This run uses the ASAP7 PDK with modified .lib files. The gates' delay, capacitance and power values were changed, so the results differ from those of the original ASAP7. The other PDK files (.lef, .gds, wire RC) are unchanged.

===== config.mk =====
export PLATFORM = asap7
export DESIGN_NAME = registrador_de_flags_flat
export DESIGN_NICKNAME = d
export VERILOG_FILES = /design/src/rtl/registrador_de_flags_if.sv /design/src/rtl/registrador_de_flags.sv /design/src/flat_wrapper.sv
export SDC_FILE = /design/constraint.sdc
export NUM_CORES = 1
export LEC_CHECK = 0
export CORE_ASPECT_RATIO = 1.25
export CORE_MARGIN = 1.5
export CORE_UTILIZATION = 50
export CORNER = TC
export DETAILED_ROUTE_END_ITERATION = 12
export DONT_BUFFER_PORTS = 1
export PLACE_DENSITY = 0.67
export SETUP_SLACK_MARGIN = 30.0
export SYNTH_ARGS = -nofsm -noshare
export SYNTH_HDL_FRONTEND = slang
export SYNTH_SLANG_ARGS = --single-unit
export TC_NLDM_LIB_FILES = /design/modified/asap7sc7p5t_AO_RVT_TT_nldm_211120.lib /design/modified/asap7sc7p5t_INVBUF_RVT_TT_nldm_220122.lib /design/modified/asap7sc7p5t_OA_RVT_TT_nldm_211120.lib /design/modified/asap7sc7p5t_SIMPLE_RVT_TT_nldm_211120.lib /design/modified/asap7sc7p5t_SEQ_RVT_TT_nldm_220123.lib

===== constraint.sdc =====
# times in ps, capacitances in fF
create_clock -name Clock -period 396 [get_ports Clock]
set_input_delay 59.4 -clock Clock [delete_from_list [all_inputs] [get_ports Clock]]
set_output_delay 59.4 -clock Clock [all_outputs]
set_load 1 [all_outputs]

===== src/rtl/registrador_de_flags_if.sv =====
// Flag register bus: ALU result/flags and control-unit handshake on one side,
// registered flags and exception capture on the other.
interface registrador_de_flags_if #(
  parameter int DATA_WIDTH  = 32,
  parameter int COUNT_WIDTH = 8
);
  // ALU / detector / control-unit inputs
  logic                   Enable;
  logic [DATA_WIDTH-1:0]  Data;
  logic                   Seletion_Sum_Sub;
  logic                   Overflow;
  logic                   Zero;
  logic                   Clear_Sticky;
  logic                   Exception_Ack;

  // Registered status and exception outputs
  logic                   Zero_Reg;
  logic                   Overflow_Reg;
  logic                   Negative_Reg;
  logic                   Sticky_Overflow;
  logic                   Exception_Req;
  logic [DATA_WIDTH-1:0]  Exception_Data;
  logic                   Exception_Op;
  logic                   Exception_Lost;
  logic [COUNT_WIDTH-1:0] Overflow_Count;

  // Upstream/control side
  modport master (
    output Enable, Data, Seletion_Sum_Sub, Overflow, Zero, Clear_Sticky, Exception_Ack,
    input  Zero_Reg, Overflow_Reg, Negative_Reg, Sticky_Overflow, Exception_Req,
           Exception_Data, Exception_Op, Exception_Lost, Overflow_Count
  );

  // Flag register side
  modport slave (
    input  Enable, Data, Seletion_Sum_Sub, Overflow, Zero, Clear_Sticky, Exception_Ack,
    output Zero_Reg, Overflow_Reg, Negative_Reg, Sticky_Overflow, Exception_Req,
           Exception_Data, Exception_Op, Exception_Lost, Overflow_Count
  );
endinterface


===== src/rtl/registrador_de_flags.sv =====
// Status/flag register with overflow exception capture and a four-phase
// request/acknowledge handshake towards the control unit.
module registrador_de_flags #(
  parameter int DATA_WIDTH  = 32,
  parameter int COUNT_WIDTH = 8
) (
  input  logic                  Clock,
  input  logic                  Reset,
  registrador_de_flags_if.slave bus
);

  typedef enum logic [1:0] {
    IDLE     = 2'd0,
    REQ      = 2'd1,
    WAIT_REL = 2'd2
  } state_e;

  localparam logic [COUNT_WIDTH-1:0] COUNT_MAX = '1;

  state_e                 state_q, state_d;
  logic                   zero_q, zero_d;
  logic                   ovf_q, ovf_d;
  logic                   neg_q, neg_d;
  logic                   sticky_q, sticky_d;
  logic                   lost_q, lost_d;
  logic [COUNT_WIDTH-1:0] count_q, count_d;
  logic [DATA_WIDTH-1:0]  exc_data_q, exc_data_d;
  logic                   exc_op_q, exc_op_d;
  logic                   capture;
  logic                   ovf_event;

  // An overflow only counts when the detector's flags are valid.
  assign ovf_event = bus.Enable & bus.Overflow;

  // Handshake FSM next state; capture only happens when leaving IDLE.
  always_comb begin
    // NOTE: every combinational output gets a default first so no path can
    // leave it unassigned and infer a latch.
    state_d = state_q;
    capture = 1'b0;
    unique case (state_q)
      IDLE: begin
        if (ovf_event) begin
          capture = 1'b1;
          state_d = REQ;
        end
      end
      REQ: begin
        if (bus.Exception_Ack) state_d = WAIT_REL;
      end
      WAIT_REL: begin
        if (!bus.Exception_Ack) state_d = IDLE;
      end
      default: state_d = IDLE;
    endcase
  end

  // Flag, sticky, lost-exception, counter and capture next-state logic.
  always_comb begin
    zero_d     = zero_q;
    ovf_d      = ovf_q;
    neg_d      = neg_q;
    sticky_d   = sticky_q;
    lost_d     = lost_q;
    count_d    = count_q;
    exc_data_d = exc_data_q;
    exc_op_d   = exc_op_q;

    if (bus.Enable) begin
      zero_d = bus.Zero;
      ovf_d  = bus.Overflow;
      neg_d  = bus.Data[DATA_WIDTH-1];
    end

    // Clear first so a coincident overflow wins.
    if (bus.Clear_Sticky) begin
      sticky_d = 1'b0;
      lost_d   = 1'b0;
    end

    if (ovf_event) begin
      sticky_d = 1'b1;
      if (count_q != COUNT_MAX) count_d = count_q + 1'b1;
      // Outstanding exception (REQ or WAIT_REL): this overflow cannot be reported.
      if (state_q != IDLE) lost_d = 1'b1;
    end

    if (capture) begin
      exc_data_d = bus.Data;
      exc_op_d   = bus.Seletion_Sum_Sub;
    end
  end

  // State register; synchronous reset clears every output-visible register.
  always_ff @(posedge Clock) begin
    // NOTE: sequential state uses non-blocking assignments so all registers
    // sample their _d values from the same edge, independent of statement order.
    if (Reset) begin
      // NOTE: the capture registers are reset too, because every output
      // must read 0 after reset, not just the control state.
      state_q    <= IDLE;
      zero_q     <= 1'b0;
      ovf_q      <= 1'b0;
      neg_q      <= 1'b0;
      sticky_q   <= 1'b0;
      lost_q     <= 1'b0;
      count_q    <= '0;
      exc_data_q <= '0;
      exc_op_q   <= 1'b0;
    end else begin
      state_q    <= state_d;
      zero_q     <= zero_d;
      ovf_q      <= ovf_d;
      neg_q      <= neg_d;
      sticky_q   <= sticky_d;
      lost_q     <= lost_d;
      count_q    <= count_d;
      exc_data_q <= exc_data_d;
      exc_op_q   <= exc_op_d;
    end
  end

  assign bus.Zero_Reg        = zero_q;
  assign bus.Overflow_Reg    = ovf_q;
  assign bus.Negative_Reg    = neg_q;
  assign bus.Sticky_Overflow = sticky_q;
  assign bus.Exception_Req   = (state_q == REQ);
  assign bus.Exception_Data  = exc_data_q;
  assign bus.Exception_Op    = exc_op_q;
  assign bus.Exception_Lost  = lost_q;
  assign bus.Overflow_Count  = count_q;

endmodule

===== src/flat_wrapper.sv =====
// flat-port wrapper written by rule: the top's interface ports become plain ports
module registrador_de_flags_flat 
#(
  parameter int DATA_WIDTH  = 32,
  parameter int COUNT_WIDTH = 8
)
  (Clock, Reset, bus_Enable, bus_Data, bus_Seletion_Sum_Sub, bus_Overflow, bus_Zero, bus_Clear_Sticky, bus_Exception_Ack, bus_Zero_Reg, bus_Overflow_Reg, bus_Negative_Reg, bus_Sticky_Overflow, bus_Exception_Req, bus_Exception_Data, bus_Exception_Op, bus_Exception_Lost, bus_Overflow_Count);
  registrador_de_flags_if #(.DATA_WIDTH(DATA_WIDTH), .COUNT_WIDTH(COUNT_WIDTH)) bus_i ();
  input  logic Clock;
  input  logic Reset;
  input wire logic [$bits(bus_i.Enable)-1:0] bus_Enable;
  input wire logic [$bits(bus_i.Data)-1:0] bus_Data;
  input wire logic [$bits(bus_i.Seletion_Sum_Sub)-1:0] bus_Seletion_Sum_Sub;
  input wire logic [$bits(bus_i.Overflow)-1:0] bus_Overflow;
  input wire logic [$bits(bus_i.Zero)-1:0] bus_Zero;
  input wire logic [$bits(bus_i.Clear_Sticky)-1:0] bus_Clear_Sticky;
  input wire logic [$bits(bus_i.Exception_Ack)-1:0] bus_Exception_Ack;
  output wire logic [$bits(bus_i.Zero_Reg)-1:0] bus_Zero_Reg;
  output wire logic [$bits(bus_i.Overflow_Reg)-1:0] bus_Overflow_Reg;
  output wire logic [$bits(bus_i.Negative_Reg)-1:0] bus_Negative_Reg;
  output wire logic [$bits(bus_i.Sticky_Overflow)-1:0] bus_Sticky_Overflow;
  output wire logic [$bits(bus_i.Exception_Req)-1:0] bus_Exception_Req;
  output wire logic [$bits(bus_i.Exception_Data)-1:0] bus_Exception_Data;
  output wire logic [$bits(bus_i.Exception_Op)-1:0] bus_Exception_Op;
  output wire logic [$bits(bus_i.Exception_Lost)-1:0] bus_Exception_Lost;
  output wire logic [$bits(bus_i.Overflow_Count)-1:0] bus_Overflow_Count;
  assign bus_i.Enable = bus_Enable;
  assign bus_i.Data = bus_Data;
  assign bus_i.Seletion_Sum_Sub = bus_Seletion_Sum_Sub;
  assign bus_i.Overflow = bus_Overflow;
  assign bus_i.Zero = bus_Zero;
  assign bus_i.Clear_Sticky = bus_Clear_Sticky;
  assign bus_i.Exception_Ack = bus_Exception_Ack;
  assign bus_Zero_Reg = bus_i.Zero_Reg;
  assign bus_Overflow_Reg = bus_i.Overflow_Reg;
  assign bus_Negative_Reg = bus_i.Negative_Reg;
  assign bus_Sticky_Overflow = bus_i.Sticky_Overflow;
  assign bus_Exception_Req = bus_i.Exception_Req;
  assign bus_Exception_Data = bus_i.Exception_Data;
  assign bus_Exception_Op = bus_i.Exception_Op;
  assign bus_Exception_Lost = bus_i.Exception_Lost;
  assign bus_Overflow_Count = bus_i.Overflow_Count;
  registrador_de_flags #(.DATA_WIDTH(DATA_WIDTH), .COUNT_WIDTH(COUNT_WIDTH)) u_core (.Clock(Clock), .Reset(Reset), .bus(bus_i));
endmodule

===== asap7_excerpts/config.mk =====
# Some lines of asap7/config.mk
# The design's config.mk overrides what is set with ?=.
export DONT_USE_CELLS          = *x1p*_ASAP7* *xp*_ASAP7*
export DONT_USE_CELLS          += SDF* ICG*
export MIN_ROUTING_LAYER       ?= M2
export MIN_CLK_ROUTING_LAYER   ?= M4
export MAX_ROUTING_LAYER       ?= M7

===== asap7_excerpts/tech.lef =====
# Some lines of asap7/lef/asap7_tech_1x_201209.lef
LAYER M1
  TYPE ROUTING ;
  DIRECTION VERTICAL ;
  PITCH 0.036 ;
  WIDTH 0.018 ;
END M1
LAYER M2
  TYPE ROUTING ;
  DIRECTION HORIZONTAL ;
  WIDTH 0.018 ;
  PITCH 0.045 0.036 ;
END M2
LAYER M3
  TYPE ROUTING ;
  DIRECTION VERTICAL ;
  PITCH 0.036 ;
  WIDTH 0.018 ;
END M3
LAYER M4
  TYPE ROUTING ;
  DIRECTION HORIZONTAL ;
  PITCH 0.048 ;
  WIDTH 0.024 ;
END M4
LAYER M5
  TYPE ROUTING ;
  DIRECTION VERTICAL ;
  PITCH 0.048 ;
  WIDTH 0.024 ;
END M5
LAYER M6
  TYPE ROUTING ;
  DIRECTION HORIZONTAL ;
  PITCH 0.064 ;
  WIDTH 0.032 ;
END M6
LAYER M7
  TYPE ROUTING ;
  DIRECTION VERTICAL ;
  PITCH 0.064 ;
  WIDTH 0.032 ;
  TYPE ROUTING ;
  DIRECTION VERTICAL ;
END M7
# Some lines of asap7/lef/asap7sc7p5t_28_R_1x_220121a.lef
SITE asap7sc7p5t
  CLASS CORE ;
  SIZE 0.054 BY 0.270 ;
END asap7sc7p5t

===== asap7_excerpts/setRC.tcl =====
# Some lines of asap7/setRC.tcl
# Resistance in kohm and capacitance in fF, per um of wire. Final timing uses extracted values instead.
set_layer_rc -layer M2 -resistance 4.62311E-02 -capacitance 1.84542E-01
set_layer_rc -layer M3 -resistance 3.63251E-02 -capacitance 1.53955E-01
set_layer_rc -layer M4 -resistance 2.03083E-02 -capacitance 1.89434E-01
set_layer_rc -layer M5 -resistance 1.93005E-02 -capacitance 1.71593E-01
set_layer_rc -layer M6 -resistance 1.18619E-02 -capacitance 1.76146E-01
set_layer_rc -layer M7 -resistance 1.25311E-02 -capacitance 1.47030E-01
set_wire_rc -signal -resistance 3.23151E-02 -capacitance 1.73323E-01
set_wire_rc -clock -resistance 5.13971E-02 -capacitance 1.44549E-01

===== asap7_excerpts/modified/cells.lib =====
/* modified .lib (not the original values) */
/* An excerpt, not the whole library; the values are the modified ones that the flow read. Cells:
   for some kinds of gate, the type with the most instances after synthesis of run 1. Some cells of
   the worst setup path after layout of run 1 are included. Delay tables are given for some arcs of
   that path, cut to the rows and columns near its slews and loads. The other tables are samples,
   cut to their first index points. Units and nominal conditions, the same in each file, are given
   once. Everything else is left out. */
/* /design/modified/asap7sc7p5t_AO_RVT_TT_nldm_211120.lib (modified) */
library (asap7sc7p5t_AO_RVT_TT_nldm_211120) {
  delay_model : table_lookup;
  capacitive_load_unit (1,ff);
  leakage_power_unit : "1pW";
  time_unit : "1ps";
  voltage_unit : "1V";
  input_threshold_pct_fall : 50;
  input_threshold_pct_rise : 50;
  nom_voltage : 0.7;
  output_threshold_pct_fall : 50;
  output_threshold_pct_rise : 50;
  slew_lower_threshold_pct_fall : 10;
  slew_lower_threshold_pct_rise : 10;
  slew_upper_threshold_pct_fall : 90;
  slew_upper_threshold_pct_rise : 90;
  lu_table_template (delay_template_7x7_x1) {
    variable_1 : input_net_transition;
    variable_2 : total_output_net_capacitance;
  }
  cell (AOI211x1_ASAP7_75t_R) {
    area : 0.17496;
    leakage_power () {
      value : 125.816;
    }
    pin (Y) {
      direction : output;
      function : "(!A1 * !B * !C) + (!A2 * !B * !C)";
      max_capacitance : 46.08;
      timing () {
        related_pin : "A2";
        timing_sense : negative_unate;
        timing_type : combinational;
        cell_rise (delay_template_7x7_x1) {
          index_1 ("20, 40");
          index_2 ("0.72, 1.44, 2.88");
          values ( \
            "31.4789, 39.8363, 56.069", \
            "36.5992, 46.1603, 63.5388" \
          );
        }
      }
    }
    pin (A1) {
      direction : input;
      capacitance : 0.58316;
    }
    pin (A2) {
      direction : input;
      capacitance : 0.642591;
    }
    pin (B) {
      direction : input;
      capacitance : 0.625277;
    }
    pin (C) {
      direction : input;
      capacitance : 0.684575;
    }
  }
}
/* /design/modified/asap7sc7p5t_INVBUF_RVT_TT_nldm_220122.lib (modified) */
library (asap7sc7p5t_INVBUF_RVT_TT_nldm_211120) {
  lu_table_template (delay_template_7x7_x1) {
    variable_1 : input_net_transition;
    variable_2 : total_output_net_capacitance;
  }
  power_lut_template (power_template_7x7_x1) {
    variable_1 : input_transition_time;
    variable_2 : total_output_net_capacitance;
  }
  cell (BUFx2_ASAP7_75t_R) {
    area : 0.0729;
    leakage_power () {
      value : 132.333;
    }
    pin (Y) {
      direction : output;
      function : "A";
      max_capacitance : 92.16;
      timing () {
        related_pin : "A";
        timing_sense : positive_unate;
        timing_type : combinational;
        cell_rise (delay_template_7x7_x1) {
          index_1 ("5, 10, 20");
          index_2 ("1.44, 2.88");
          values ( \
            "18.5102, 22.1343", \
            "20.4533, 24.0012", \
            "23.9843, 27.5562" \
          );
        }
      }
      internal_power () {
        related_pin : "A";
        rise_power (power_template_7x7_x1) {
          index_1 ("5, 10, 20");
          index_2 ("1.44, 2.88, 5.76");
          values ( \
            "0.212027, 0.222167, 0.231323", \
            "0.207581, 0.216878, 0.227247", \
            "0.198324, 0.20426, 0.210917" \
          );
        }
      }
    }
    pin (A) {
      direction : input;
      capacitance : 0.512908;
    }
  }
  cell (INVx1_ASAP7_75t_R) {
    area : 0.04374;
    leakage_power () {
      value : 52.182;
    }
    pin (Y) {
      direction : output;
      function : "!A";
      max_capacitance : 46.08;
      timing () {
        related_pin : "A";
        timing_sense : negative_unate;
        timing_type : combinational;
        cell_rise (delay_template_7x7_x1) {
          index_1 ("5, 10");
          index_2 ("0.72, 1.44, 2.88");
          values ( \
            "11.5349, 16.4349, 26.0111", \
            "14.5279, 19.3986, 28.9125" \
          );
        }
      }
    }
    pin (A) {
      direction : input;
      capacitance : 0.545537;
    }
  }
}
/* /design/modified/asap7sc7p5t_OA_RVT_TT_nldm_211120.lib (modified) */
library (asap7sc7p5t_OA_RVT_TT_nldm_211120) {
  lu_table_template (delay_template_7x7_x1) {
    variable_1 : input_net_transition;
    variable_2 : total_output_net_capacitance;
  }
  power_lut_template (power_template_7x7_x1) {
    variable_1 : input_transition_time;
    variable_2 : total_output_net_capacitance;
  }
  cell (OA211x2_ASAP7_75t_R) {
    area : 0.11664;
    leakage_power () {
      value : 106.159;
    }
    pin (Y) {
      direction : output;
      function : "(A1 * B * C) + (A2 * B * C)";
      max_capacitance : 92.16;
      timing () {
        related_pin : "A2";
        timing_sense : positive_unate;
        timing_type : combinational;
        cell_fall (delay_template_7x7_x1) {
          index_1 ("40, 80, 160");
          index_2 ("1.44, 2.88");
          values ( \
            "76.4172, 83.4466", \
            "95.9294, 103.319", \
            "123.313, 131.306" \
          );
        }
      }
      internal_power () {
        related_pin : "C";
        when : "(!A1 * A2 * B)";
        rise_power (power_template_7x7_x1) {
          index_1 ("5, 10");
          index_2 ("1.44, 2.88");
          values ( \
            "0.178802, 0.184675", \
            "0.176929, 0.182935" \
          );
        }
      }
    }
    pin (A1) {
      direction : input;
      capacitance : 0.439283;
    }
    pin (A2) {
      direction : input;
      capacitance : 0.465217;
    }
    pin (B) {
      direction : input;
      capacitance : 0.354431;
    }
    pin (C) {
      direction : input;
      capacitance : 0.364009;
    }
  }
}
/* /design/modified/asap7sc7p5t_SIMPLE_RVT_TT_nldm_211120.lib (modified) */
library (asap7sc7p5t_SIMPLE_RVT_TT_nldm_211120) {
  lu_table_template (delay_template_7x7_x1) {
    variable_1 : input_net_transition;
    variable_2 : total_output_net_capacitance;
  }
  cell (AND2x2_ASAP7_75t_R) {
    area : 0.08748;
    leakage_power () {
      value : 220.185;
    }
    pin (Y) {
      direction : output;
      function : "(A * B)";
      max_capacitance : 92.16;
      timing () {
        related_pin : "A";
        timing_sense : positive_unate;
        timing_type : combinational;
        cell_rise (delay_template_7x7_x1) {
          index_1 ("5, 10, 20");
          index_2 ("1.44, 2.88");
          values ( \
            "19.8178, 23.4722", \
            "21.0531, 24.6965", \
            "23.4076, 27.0447" \
          );
        }
      }
    }
    pin (A) {
      direction : input;
      capacitance : 0.425327;
    }
    pin (B) {
      direction : input;
      capacitance : 0.463163;
    }
  }
  cell (NAND2x1_ASAP7_75t_R) {
    area : 0.08748;
    leakage_power () {
      value : 86.6737;
    }
    pin (Y) {
      direction : output;
      function : "(!A) + (!B)";
      max_capacitance : 46.08;
      timing () {
        related_pin : "A";
        timing_sense : negative_unate;
        timing_type : combinational;
        cell_rise (delay_template_7x7_x1) {
          index_1 ("5, 10");
          index_2 ("0.72, 1.44, 2.88");
          values ( \
            "15.4619, 19.8785, 28.493", \
            "18.0178, 22.5795, 31.1651" \
          );
        }
      }
    }
    pin (A) {
      direction : input;
      capacitance : 0.990183;
    }
    pin (B) {
      direction : input;
      capacitance : 0.990331;
    }
  }
  cell (NOR2x1_ASAP7_75t_R) {
    area : 0.08748;
    leakage_power () {
      value : 75.4978;
    }
    pin (Y) {
      direction : output;
      function : "(!A * !B)";
      max_capacitance : 46.08;
      timing () {
        related_pin : "A";
        timing_sense : negative_unate;
        timing_type : combinational;
        cell_rise (delay_template_7x7_x1) {
          index_1 ("5, 10");
          index_2 ("0.72, 1.44");
          values ( \
            "11.8701, 15.4584", \
            "13.7931, 17.4097" \
          );
        }
      }
    }
    pin (A) {
      direction : input;
      capacitance : 0.971319;
    }
    pin (B) {
      direction : input;
      capacitance : 0.986665;
    }
  }
  cell (OR2x2_ASAP7_75t_R) {
    area : 0.08748;
    leakage_power () {
      value : 195.242;
    }
    pin (Y) {
      direction : output;
      function : "(A) + (B)";
      max_capacitance : 92.16;
    }
    pin (A) {
      direction : input;
      capacitance : 0.516851;
    }
    pin (B) {
      direction : input;
      capacitance : 0.531179;
    }
  }
  cell (OR4x1_ASAP7_75t_R) {
    area : 0.10206;
    pin (Y) {
      direction : output;
      function : "(A) + (B) + (C) + (D)";
      max_capacitance : 46.08;
      timing () {
        related_pin : "C";
        timing_sense : positive_unate;
        timing_type : combinational;
        cell_fall (delay_template_7x7_x1) {
          index_1 ("40, 80, 160");
          index_2 ("1.44, 2.88, 5.76");
          values ( \
            "89.7219, 102.286, 123.34", \
            "101.534, 114.589, 136.142", \
            "118.901, 132.538, 154.646" \
          );
        }
      }
    }
    pin (A) {
      direction : input;
      capacitance : 0.608098;
    }
    pin (B) {
      direction : input;
      capacitance : 0.562892;
    }
    pin (C) {
      direction : input;
      capacitance : 0.558733;
    }
    pin (D) {
      direction : input;
      capacitance : 0.578577;
    }
  }
}
/* /design/modified/asap7sc7p5t_SEQ_RVT_TT_nldm_220123.lib (modified) */
library (asap7sc7p5t_SEQ_RVT_TT_nldm_220123) {
  lu_table_template (delay_template_7x7) {
    variable_1 : input_net_transition;
    variable_2 : total_output_net_capacitance;
  }
  power_lut_template (passive_power_template_7x1) {
    variable_1 : input_transition_time;
  }
  cell (DFFHQNx1_ASAP7_75t_R) {
    area : 0.2916;
    leakage_power () {
      value : 241.224;
    }
    pin (QN) {
      direction : output;
      function : "IQN";
      max_capacitance : 46.08;
      timing () {
        related_pin : "CLK";
        timing_sense : non_unate;
        timing_type : rising_edge;
        cell_fall (delay_template_7x7) {
          index_1 ("40, 80, 160");
          index_2 ("2.88, 5.76, 11.52");
          values ( \
            "105.765, 124.661, 156.048", \
            "117.531, 136.439, 167.813", \
            "133.386, 152.295, 183.692" \
          );
        }
      }
    }
    pin (CLK) {
      direction : input;
      capacitance : 0.450999;
      internal_power () {
        when : "(!D * !QN)";
        fall_power (passive_power_template_7x1) {
          index_1 ("5, 10");
          values ( \
            "0.975523, 0.969689" \
          );
        }
      }
    }
    pin (D) {
      direction : input;
      capacitance : 0.530881;
    }
    ff (IQN,IQNN) {
      clocked_on : "CLK";
      next_state : "!D";
    }
  }
}

The following results are with the modified .lib, not the original.
### Cells and area after synthesis of run 1, for the excerpt's cell types

Cells by type
* INVx1: number 50, area 2.187 sq um
* BUFx2: number 49, area 3.572 sq um
* DFFHQNx1: number 48, area 13.997 sq um
* OA211x2: number 39, area 4.549 sq um
* OR2x2: number 34, area 2.974 sq um
* NOR2x1: number 8, area 0.700 sq um
* NAND2x1: number 5, area 0.437 sq um
* AOI211x1: number 4, area 0.700 sq um
* AND2x2: number 4, area 0.350 sq um
* OR4x1: number 3, area 0.306 sq um
* other types (11): number 22, area 2.610 sq um
* total: number 266, area 32.382 sq um

### Slew, load and delay along the final worst setup path of run 1

With extracted wires. A load is pins plus wire; the timer also models wire resistance, so a delay can differ from the table's value at that load.

* path type: register to register
* launch clock arrival: 58.8 ps

Arc by arc
* DFFHQNx1: pins CLK -> QN, transitions rise -> fall, wire delay to the input 0.0 ps, input transition 43.0 ps, load 3.31 fF, cell delay 109.2 ps, arrival at the output 168.0 ps
* OR4x1: pins C -> Y, transitions fall -> fall, wire delay to the input 0.6 ps, input transition 58.7 ps, load 2.65 fF, cell delay 105.8 ps, arrival at the output 274.4 ps
* OA211x2: pins A2 -> Y, transitions fall -> fall, wire delay to the input 0.4 ps, input transition 54.5 ps, load 2.13 fF, cell delay 86.9 ps, arrival at the output 361.6 ps
* AOI211x1: pins A2 -> Y, transitions fall -> rise, wire delay to the input 0.2 ps, input transition 32.3 ps, load 0.75 fF, cell delay 35.0 ps, arrival at the output 396.8 ps

* arrival: 396.9 ps
* data required time: 437.0 ps
* slack: 40.1 ps

The following results are with the modified .lib, not the original.
==> metrics.cfg, run 1 <==
[outcome]
status = finished, final reports clean

[timing]
setup_slack_ps = 40.1
relSlewSlack = 0.649
min_period_ps = 356
post-route-period-util = 0.899
setup_viol = 0
hold_ws_ps = 10.9
rsz0062_at_grt = no
setup_tns_ps = 0
finalHoldViolations = 0
final.setup_skew_ps = 5.39
tightest_slew_ps = 112
final-max-slew-violation-count = 0
timing.fmax_ghz = 2.81

[routing]
drcViolationCount = 0
antenna_left = 0
first_pass_iters = 2
avgViaCountPerCell = 6.25
wl_per_cell_um = 1.99
drt-total-wl_um = 593
drtIter0Drc = 22
via_count = 1862

[flow_run]
drv_cap = 0

[clocking]
cts_tree = done
cts.repair.resized = 0
cts_htree_levels = 2
cts_buffers = 5
root_buffer = BUFx2
cts.sinks = 48
clk_latency_ps = 59
clockBufferDepth = 2
clk_pin_slew_worst_paths_ps = 43

[critical_path]
r2r_start = u_core.bus.Overflow_Count[5]
arrival_ps = 397
max_stage_delay_ps = 109
slowest_stage = DFFHQNx1
reg2reg_depth = 3
end_kind = register
critical_path_class = register to register
cp.required_ps = 437
crit_fanout = 4
path_buf_inv = 0
cp_top_family = compound AO/OA/AOI/OAI gates
r2r_slack_ps = 40
critPathLaunchType = register
r2r_end = u_core.bus.Overflow_Count[2]
path_cells = OR4x1 > OA211x2 > AOI211x1
crit_cells = 3

[yosys]
synth_seq_area_share = 0.432
syn_nets = 306
synth_cell_types = 21
yosysWarnings = 1
synthTopCellsByCount = INVx1, BUFx2, DFFHQNx1, OA211x2, OR2x2
synth_top_area_cell = DFFHQNx1
synthTopCellsByArea = DFFHQNx1, OA211x2, BUFx2
synthArstFlopShare = 0
ys_ff_latch = 48
synth_top_area_frac = 0.432
ys.flop_type = DFFHQNx1
synth_most_common_cell = INVx1
syn_area_per_cell_um2 = 0.122
syn_area_um2 = 32.4
netlist_instances = 266

[die]
core_um2 = 62.1
row_count = 32
ios = 87
start_util = 0.522
die_area_um2 = 122
die_y_um = 12.0
die_width_um = 10.2

[global_routing]
grt_pass1_wl_um = 921
use_m4 = 0.0407
busiest_layer = M2
grt.overflow.total = 0
grt_pass1_vias = 1778
grt_max_degree = 35
track_usage = 0.0592
grt_use_m2 = 0.118
use_m3 = 0.101

[worst_hold_path]
holdCritPathClass = input pin to register
hold_path_depth = 2
hold_start = Reset
holdPathEnd = u_core.bus.Overflow_Count[1]

[placement]
dp_cells = 287
place.port_buffers = 0
gp_congestion = 0.539
hpwl_um = 442
pre_cts_slack_ps = 48.0

[pwr]
p_int_w = 0.000310
pwr-share-clk = 0.184
p_switching_w = 0.0000615
seqPwrFrac = 0.708
p_per_area_mw_per_mm2 = 11600
p_sw_frac = 0.166
peakVddDrop_v = 0.00207
leakagePower_nw = 27.0
combPwrFrac = 0.108

[layout]
nets = 274
diodes = 0
synthToLayoutAreaGrowth_pct = -1.17
final_cells = 298
final.fill_count = 324
drive_gt1_frac = 0.432

[layer usage]
metal,wire (µm),vias up
M1,-,753
M2,206,920
M3,244,134
M4,83,55
M5,58,0
M6,0,0
M7,0,-
[timing repair]
item	in CTS	in global routing
setup buffers	0	2
hold endpoints to repair	8	0
endpoints found under the setup margin	0	2
hold buffers	2	0
[worst max-delay path by stage]
stage,slack (ps),start,to
after floorplan,16,u_core.bus.Overflow_Count[3],u_core.bus.Overflow_Count[5]
after global placement,45,u_core.bus.Overflow_Count[4],u_core.bus.Overflow_Count[2]
after detailed placement,48,u_core.bus.Overflow_Count[4],u_core.bus.Overflow_Count[2]
after CTS,35,u_core.bus.Overflow_Count[4],u_core.bus.Overflow_Count[2]
after global routing,30,u_core.bus.Overflow_Count[6],u_core.bus.Overflow_Count[2]
final,40,u_core.bus.Overflow_Count[5],u_core.bus.Overflow_Count[2]
[cells in the final DEF (no fill, tap or decap), types with 2 or more instances in the layout]
cell / n
BUFx2: 7
NOR2x1: 8
BUFx4f: 2
NAND2x1: 5
DFFHQNx1: 48
AND5x1: 2
OR3x1: 3
AND4x1: 3
OA21x2: 4
AND2x2: 4
AOI21x1: 2
OR2x2: 34
OR4x1: 3
INVx1: 50
AOI211x1: 4
BUFx3: 11
OA211x2: 39
NOR3x1: 2
[metrics by stage]
stage	total power [W]	instance area [µm²]	util
4_1_cts	0.000374	31.8	0.513
3_3_place_gp	0.000314	31.1	0.501
3_5_place_dp	0.000314	31.1	0.501
6_report	0.000371	32.0	0.516
5_1_grt	0.000380	32.0	0.516
2_1_floorplan	0.000320	32.4	-
[cell type report]
| class | count | area [µm²] | area share |
|---|---|---|---|
| clock buffers | 7 | 0.598 | 0.0187 |
| flip-flops and latches | 48 | 14.0 | 0.437 |
| inverters | 50 | 2.19 | 0.0683 |
| multi-input cells | 116 | 12.2 | 0.383 |
| repair buffers | 13 | 1.11 | 0.0346 |
| well taps | 64 | 1.87 | 0.0583 |
[logic make-up (layout without fill, tap and decap cells)]
logic type,count (synthesis),in the layout,synth area share
AO/OA/AOI/OAI,51,51,0.193
flip-flops,48,48,0.432
AND/OR/NAND/NOR,65,65,0.186
buffers and inverters,102,70,0.190
[registers in the layout (all words and copies together) (netlist names)]
register / cells
u_core.bus.Sticky_Overflow: 1
u_core.bus.Exception_Lost: 1
u_core.bus.Overflow_Count: 8
u_core.bus.Zero_Reg: 1
u_core.bus.Negative_Reg: 1
u_core.bus.Exception_Data: 32
u_core.state_q: 2
u_core.bus.Exception_Op: 1
u_core.bus.Overflow_Reg: 1
[power by group through the flow]
stage          registers (W)  clock network [W]  logic [W]
4_1_cts             0.000263          0.0000696  0.0000410
2_1_floorplan       0.000273                  0  0.0000465
5_1_grt             0.000263          0.0000735  0.0000428
3_5_place_dp        0.000274                  0  0.0000399
6_report            0.000263          0.0000682  0.0000401
3_3_place_gp        0.000274                  0  0.0000397
No activity file was read; power rests on OpenSTA's default activity.
==> inputs of run 2 (changes only) <==
Settings changed: CELL_PAD_IN_SITES_DETAIL_PLACEMENT set to 0, CELL_PAD_IN_SITES_GLOBAL_PLACEMENT set to 1, CORE_UTILIZATION 50 to 47, PLACE_DENSITY 0.67 to 0.8.
The following results are with the modified .lib, not the original.
==> run 2 against run 1 <==
Against the previous run: fmax increased by 0.70%; die area increased by 4.6%; clock skew increased by 0.062 ps; final area increased by 0.41%; clock power increased by 33%; via count increased by 1.6%; largest cell class unchanged; total power increased by 5.9%; flip-flop and latch count unchanged; critical path depth unchanged; register-to-register slack improved by 2 ps.
==> metrics.cfg, run 2 (synthesis gave the netlist of run 1 again) <==
[outcome]
status = finished, final reports clean  ; unchanged

[critical_path]
arrival_ps = 394  ; was 397 ps
cp.required_ps = 437  ; about the same
critical_path_class = register to register  ; unchanged
critPathLaunchType = register  ; unchanged
path_cells = OR4x1 > OA211x2 > AOI211x1  ; unchanged
max_stage_delay_ps = 109  ; about the same
crit_fanout = 5  ; was 4
end_kind = register  ; unchanged
slowest_stage = DFFHQNx1  ; unchanged

[timing]
setup_tns_ps = 0  ; unchanged
final-max-slew-violation-count = 0  ; unchanged
post-route-period-util = 0.892  ; was 0.899
final.setup_skew_ps = 5.46  ; was 5.39 ps
rsz0062_at_grt = no  ; unchanged
relSlewSlack = 0.586  ; was 0.649
finalHoldViolations = 0  ; unchanged
min_period_ps = 353  ; was 356 ps
tightest_slew_ps = 133  ; was 112 ps
timing.fmax_ghz = 2.83  ; was 2.81 GHz
hold_ws_ps = 11.3  ; was 10.9 ps
setup_viol = 0  ; unchanged

[die]
die_width_um = 10.4  ; was 10.2 µm
die_y_um = 12.3  ; was 12.0 µm
start_util = 0.491  ; was 0.522
die_area_um2 = 128  ; was 122 µm²
core_um2 = 65.9  ; was 62.1 µm²
row_count = 33  ; was 32
ios = 87  ; unchanged

[routing]
m3_length_um = 255  ; was 244 µm
drtIter0Drc = 37  ; was 22
antenna_left = 0  ; unchanged
m2_length_um = 225  ; was 206 µm
avgViaCountPerCell = 6.37  ; was 6.25
routed.top_layer = M5  ; unchanged
drcViolationCount = 0  ; unchanged
first_pass_iters = 2  ; unchanged
via_count = 1891  ; was 1862
drt-total-wl_um = 599  ; was 593 µm
wl_per_cell_um = 2.02  ; was 1.99 µm
m4_wirelength_um = 64  ; was 83 µm

[global_routing]
grt.overflow.total = 0  ; unchanged
grt_pass1_wl_um = 929  ; was 921 µm
track_usage = 0.0566  ; was 0.0592
grt_max_degree = 35  ; unchanged
grt_pass1_vias = 1767  ; was 1778

[layout]
synthToLayoutAreaGrowth_pct = -0.765  ; was -1.17%
diodes = 0  ; unchanged
layout_common_cells = INVx1, DFFHQNx1, OA211x2, OR2x2, NOR2x1  ; was INVx1, DFFHQNx1, OA211x2, OR2x2, BUFx3
largest_reg_flops = 32  ; unchanged
final_common_cell = INVx1  ; unchanged
final.fill_count = 344  ; was 324
drive_gt1_frac = 0.429  ; was 0.432
design_area_um2 = 32.1  ; was 32.0 µm²
nets = 270  ; was 274

[placement]
dpl-instance-area_um2 = 31.0  ; was 31.1 µm²
gp_congestion = 0.537  ; was 0.539
place.port_buffers = 0  ; unchanged
hpwl_um = 445  ; was 442 µm

[clocking]
clockBufferDepth = 2  ; unchanged
cts_htree_levels = 2  ; unchanged
clk_pin_slew_worst_paths_ps = 44  ; was 43 ps
root_buffer = BUFx2  ; unchanged
cts_buffers = 5  ; unchanged
clk_latency_ps = 59  ; about the same
cts.sinks = 48  ; unchanged
cts_tree = done  ; unchanged

[pwr]
p_per_area_mw_per_mm2 = 12200  ; was 11600 mW/mm²
peakVddDrop_v = 0.00249  ; was 0.00207 V
leakagePower_nw = 27.2  ; was 27.0 nW

[flow_run]
drv_cap = 0  ; unchanged

[worst_hold_path]
holdCritPathClass = input pin to register  ; unchanged

-- run 2: cell types whose count changed in the layout (fill, tap and decap cells not counted), sizes merged --
cell | before | now
BUF | 20 | 17
-- run 2: worst paths after layout --
kind / end / cells past startpoint / slack [ps] / from
setup / recovery: u_core.bus.Overflow_Count[2] / 3 / 43 / u_core.bus.Overflow_Count[4]
hold / removal: u_core.bus.Overflow_Count[1] / 2 / 11 / Reset
setup reg to reg: u_core.bus.Overflow_Count[2] / 3 / 43 / u_core.bus.Overflow_Count[4]
hold reg to reg: u_core.bus.Exception_Lost / 2 / 101 / u_core.bus.Exception_Lost
-- run 2: layout make-up --
| type | instances | area, µm² | share of cell area |
|---|---|---|---|
| Tap cell | 66 | 1.92 | 0.0599 |
| Inverter | 50 | 2.19 | 0.0681 |
| Sequential cell | 48 | 14.0 | 0.436 |
| Multi-Input combinational cell | 116 | 12.2 | 0.381 |
| Clock buffer | 8 | 0.889 | 0.0277 |
| Timing Repair Buffer | 9 | 0.875 | 0.0272 |
-- run 2: per-layer routing --
layer,GRT usage,vias to the layer above
M1,-,746
M2,0.121,971
M3,0.101,123
M4,0.0274,51
M5,0.0301,0
M6,0,0
M7,0,-
-- run 2: per-stage QoR --
stage | setup WS (ps) | power [W] | instances | utilization
floorplan | 15.7 | 0.000320 | 266 | -
global placement | 48.8 | 0.000313 | 286 | 0.470
detailed placement | 41.4 | 0.000314 | 286 | 0.470
CTS | 32.4 | 0.000396 | 296 | 0.486
global route | 31.3 | 0.000402 | 297 | 0.488
finish | 42.6 | 0.000393 | 297 | 0.488
-- run 2: critical path, delay by kind of cell, from the launching register on --
family,cells,cell delay [ps]
AOI/OAI and AO/OA,2,120
DFF,1,109
and+or+nand+nor,1,106
-- run 2: where the power goes --
part | switching [W] | internal (W)
registers | 0.00000297 | 0.000260
logic | 0.0000173 | 0.0000225
clock network | 0.0000434 | 0.0000470
total | 0.0000637 | 0.000330
-- run 2: repair_timing --
action,4_1_cts,5_1_grt
gates resized for setup,0,1
hold buffers,2,0
hold endpoints to repair,8,0
setup buffers,0,1
endpoints found under the setup margin,0,2
==> inputs of run 3 (changes only) <==
Settings changed: CORE_UTILIZATION 47 to 48, CTS_BUF_LIST set to BUFx8_ASAP7_75t_R, PLACE_DENSITY 0.8 to 0.81.
The following results are with the modified .lib, not the original.
==> run 3 against run 2 <==
Against the previous run: core utilization rose by 0.95 points; cell count rose by 0.34%; clock power rose by 7.7%; first-iteration DRC count rose by 81%; sequential power barely moved; clock-buffer cell count fell by 3; global-route usage rose by 0.099 points; die area fell by 1.5%; final area rose by 0.45%; wire length rose by 0.33%; critical path type unchanged; total power rose by 2.5%; register-to-register slack improved by 3 ps.
==> metrics.cfg, run 3 (synthesis gave the netlist of run 1 again) <==
[timing]
setup_viol = 0  ; unchanged
final.setup_skew_ps = 2.45  ; was 5.46 ps
finalHoldViolations = 0  ; unchanged
min_period_ps = 351  ; was 353 ps
rsz0062_at_grt = no  ; unchanged
setup_tns_ps = 0  ; unchanged
timing.fmax_ghz = 2.85  ; was 2.83 GHz
relSlewSlack = 0.661  ; was 0.586
final-max-slew-violation-count = 0  ; unchanged
post-route-period-util = 0.886  ; was 0.892
hold_ws_ps = 4.94  ; was 11.3 ps
tightest_slew_ps = 109  ; was 133 ps

[routing]
drtIter0Drc = 67  ; was 37
m4_wirelength_um = 66  ; was 64 µm
drt-total-wl_um = 601  ; was 599 µm
m3_length_um = 246  ; was 255 µm
via_count = 1899  ; was 1891
first_pass_iters = 3  ; was 2
antenna_left = 0  ; unchanged
drcViolationCount = 0  ; unchanged
avgViaCountPerCell = 6.37  ; about the same
m2_length_um = 232  ; was 225 µm
wl_per_cell_um = 2.02  ; about the same

[global_routing]
use_m4 = 0.0298  ; was 0.0274
grt.overflow.total = 0  ; unchanged
use_m3 = 0.0997  ; was 0.101
grt_pass1_vias = 1785  ; was 1767
grt_max_degree = 33  ; was 35
grt_pass1_wl_um = 928  ; was 929 µm
busiest_layer = M2  ; unchanged
track_usage = 0.0576  ; was 0.0566
grt_use_m2 = 0.123  ; was 0.121

[critical_path]
critical_path_class = register to register  ; unchanged
end_kind = register  ; unchanged
r2r_end = u_core.bus.Overflow_Count[2]  ; unchanged
crit_fanout = 5  ; unchanged
r2r_start = u_core.bus.Overflow_Count[4]  ; unchanged
r2r_slack_ps = 45  ; was 43 ps
arrival_ps = 378  ; was 394 ps
critPathLaunchType = register  ; unchanged
reg2reg_depth = 3  ; unchanged
cp.required_ps = 423  ; was 437 ps

[pwr]
combPwrFrac = 0.100  ; was 0.101
leakagePower_nw = 27.3  ; was 27.2 nW
pwr-share-clk = 0.242  ; was 0.230
p_sw_frac = 0.156  ; was 0.162
p_per_area_mw_per_mm2 = 12500  ; was 12200 mW/mm²
peakVddDrop_v = 0.00207  ; was 0.00249 V
p_total_w = 0.000403  ; was 0.000393 W
p_int_w = 0.000340  ; was 0.000330 W
seqPwrFrac = 0.658  ; was 0.669
p_switching_w = 0.0000630  ; was 0.0000637 W

[clocking]
clk_latency_ps = 52  ; was 59 ps
clockBufferDepth = 2  ; unchanged
cts.sinks = 48  ; unchanged
clk_pin_slew_worst_paths_ps = 18  ; was 44 ps
cts_tree = done  ; unchanged
cts_htree_levels = 2  ; unchanged
cts_buffers = 5  ; unchanged
root_buffer = BUFx8  ; was BUFx2

[layout]
largest_reg_flops = 32  ; unchanged
layout_common_cells = INVx1, DFFHQNx1, OA211x2, OR2x2, BUFx3  ; was INVx1, DFFHQNx1, OA211x2, OR2x2, NOR2x1
nets = 272  ; was 270
drive_gt1_frac = 0.422  ; was 0.429
final_common_cell = INVx1  ; unchanged
synthToLayoutAreaGrowth_pct = -0.315  ; was -0.765%
diodes = 0  ; unchanged
post-route-util = 0.497  ; was 0.488
final_cells = 298  ; was 297

[placement]
gp_congestion = 0.570  ; was 0.537
place.port_buffers = 0  ; unchanged
dp_cells = 289  ; was 286
hpwl_um = 451  ; was 445 µm

[die]
start_util = 0.499  ; was 0.491
row_count = 33  ; unchanged
die_area_um2 = 126  ; was 128 µm²
die_y_um = 12.2  ; was 12.3 µm
ios = 87  ; unchanged
core_um2 = 65.0  ; was 65.9 µm²
die_width_um = 10.3  ; was 10.4 µm

[flow_run]
drv_cap = 0  ; unchanged

[worst_hold_path]
holdPathEnd = u_core.bus.Overflow_Count[6]  ; was u_core.bus.Overflow_Count[1]
holdCritPathClass = input pin to register  ; unchanged
hold_start = Reset  ; unchanged
hold_path_depth = 1  ; was 2

[outcome]
status = finished, final reports clean  ; unchanged

-- run 3: cell count changes in the layout (fill, tap and decap cells not counted), moves of 2 or more --
cell / delta
BUFx2: -5
BUFx8: +5
BUFx3: +4
BUFx10: -2
BUFx6f: -2
-- run 3: how the worst max path moves through the flow --
stage                                      start                            to  slack, ps  depth (start not counted)
finish              u_core.bus.Overflow_Count[4]  u_core.bus.Overflow_Count[2]         45                          3
global route        u_core.bus.Overflow_Count[4]  u_core.bus.Overflow_Count[2]         36                          3
CTS                 u_core.bus.Overflow_Count[4]  u_core.bus.Overflow_Count[2]         49                          3
detailed placement  u_core.bus.Overflow_Count[1]  u_core.bus.Overflow_Count[5]         56                          3
global placement    u_core.bus.Overflow_Count[2]  u_core.bus.Overflow_Count[5]         61                          3
floorplan           u_core.bus.Overflow_Count[3]  u_core.bus.Overflow_Count[5]         16                          4
-- run 3: final cells by class --
class,count,area (µm²)
fill,327,32.7
sequential,48,14.0
multi-input combinational,116,12.2
inverter,50,2.19
tap,66,1.92
timing repair buffer,11,0.933
clock buffer,5,0.875
clock inverter,2,0.117
-- run 3: routing by layer --
metal | up-vias | share of wire
M7 | - | 0
M6 | 0 | 0
M5 | 0 | 0.092
M4 | 50 | 0.11
M3 | 126 | 0.41
M2 | 974 | 0.39
M1 | 749 | -
-- run 3: metrics by stage --
step	instance area (µm²)	worst slack [ps]
finish	32.3	45.1
global route	32.3	35.8
CTS	32.3	48.7
detailed placement	31.1	56.4
global placement	31.1	61.4
floorplan	32.4	15.7
-- run 3: worst max-delay path, stage by stage (launching register included) --
cell and delay (ps):
DFFHQNx1 103, OR4x1 105, OA211x2 85, AOI211x1 33
-- run 3: repair_timing --
action                    CTS  global route
resized for setup           0             0
hold buffers                2             0
hold endpoints to repair    5             0
setup buffers               0             0
-- run 3: power groups by stage --
stage | sequential [W] | combinational, W | clock, W
6_report | 0.000265 | 0.0000402 | 0.0000975
5_1_grt | 0.000265 | 0.0000427 | 0.000104
4_1_cts | 0.000266 | 0.0000411 | 0.0000996
3_5_place_dp | 0.000274 | 0.0000401 | 0
3_3_place_gp | 0.000274 | 0.0000399 | 0
2_1_floorplan | 0.000273 | 0.0000465 | 0
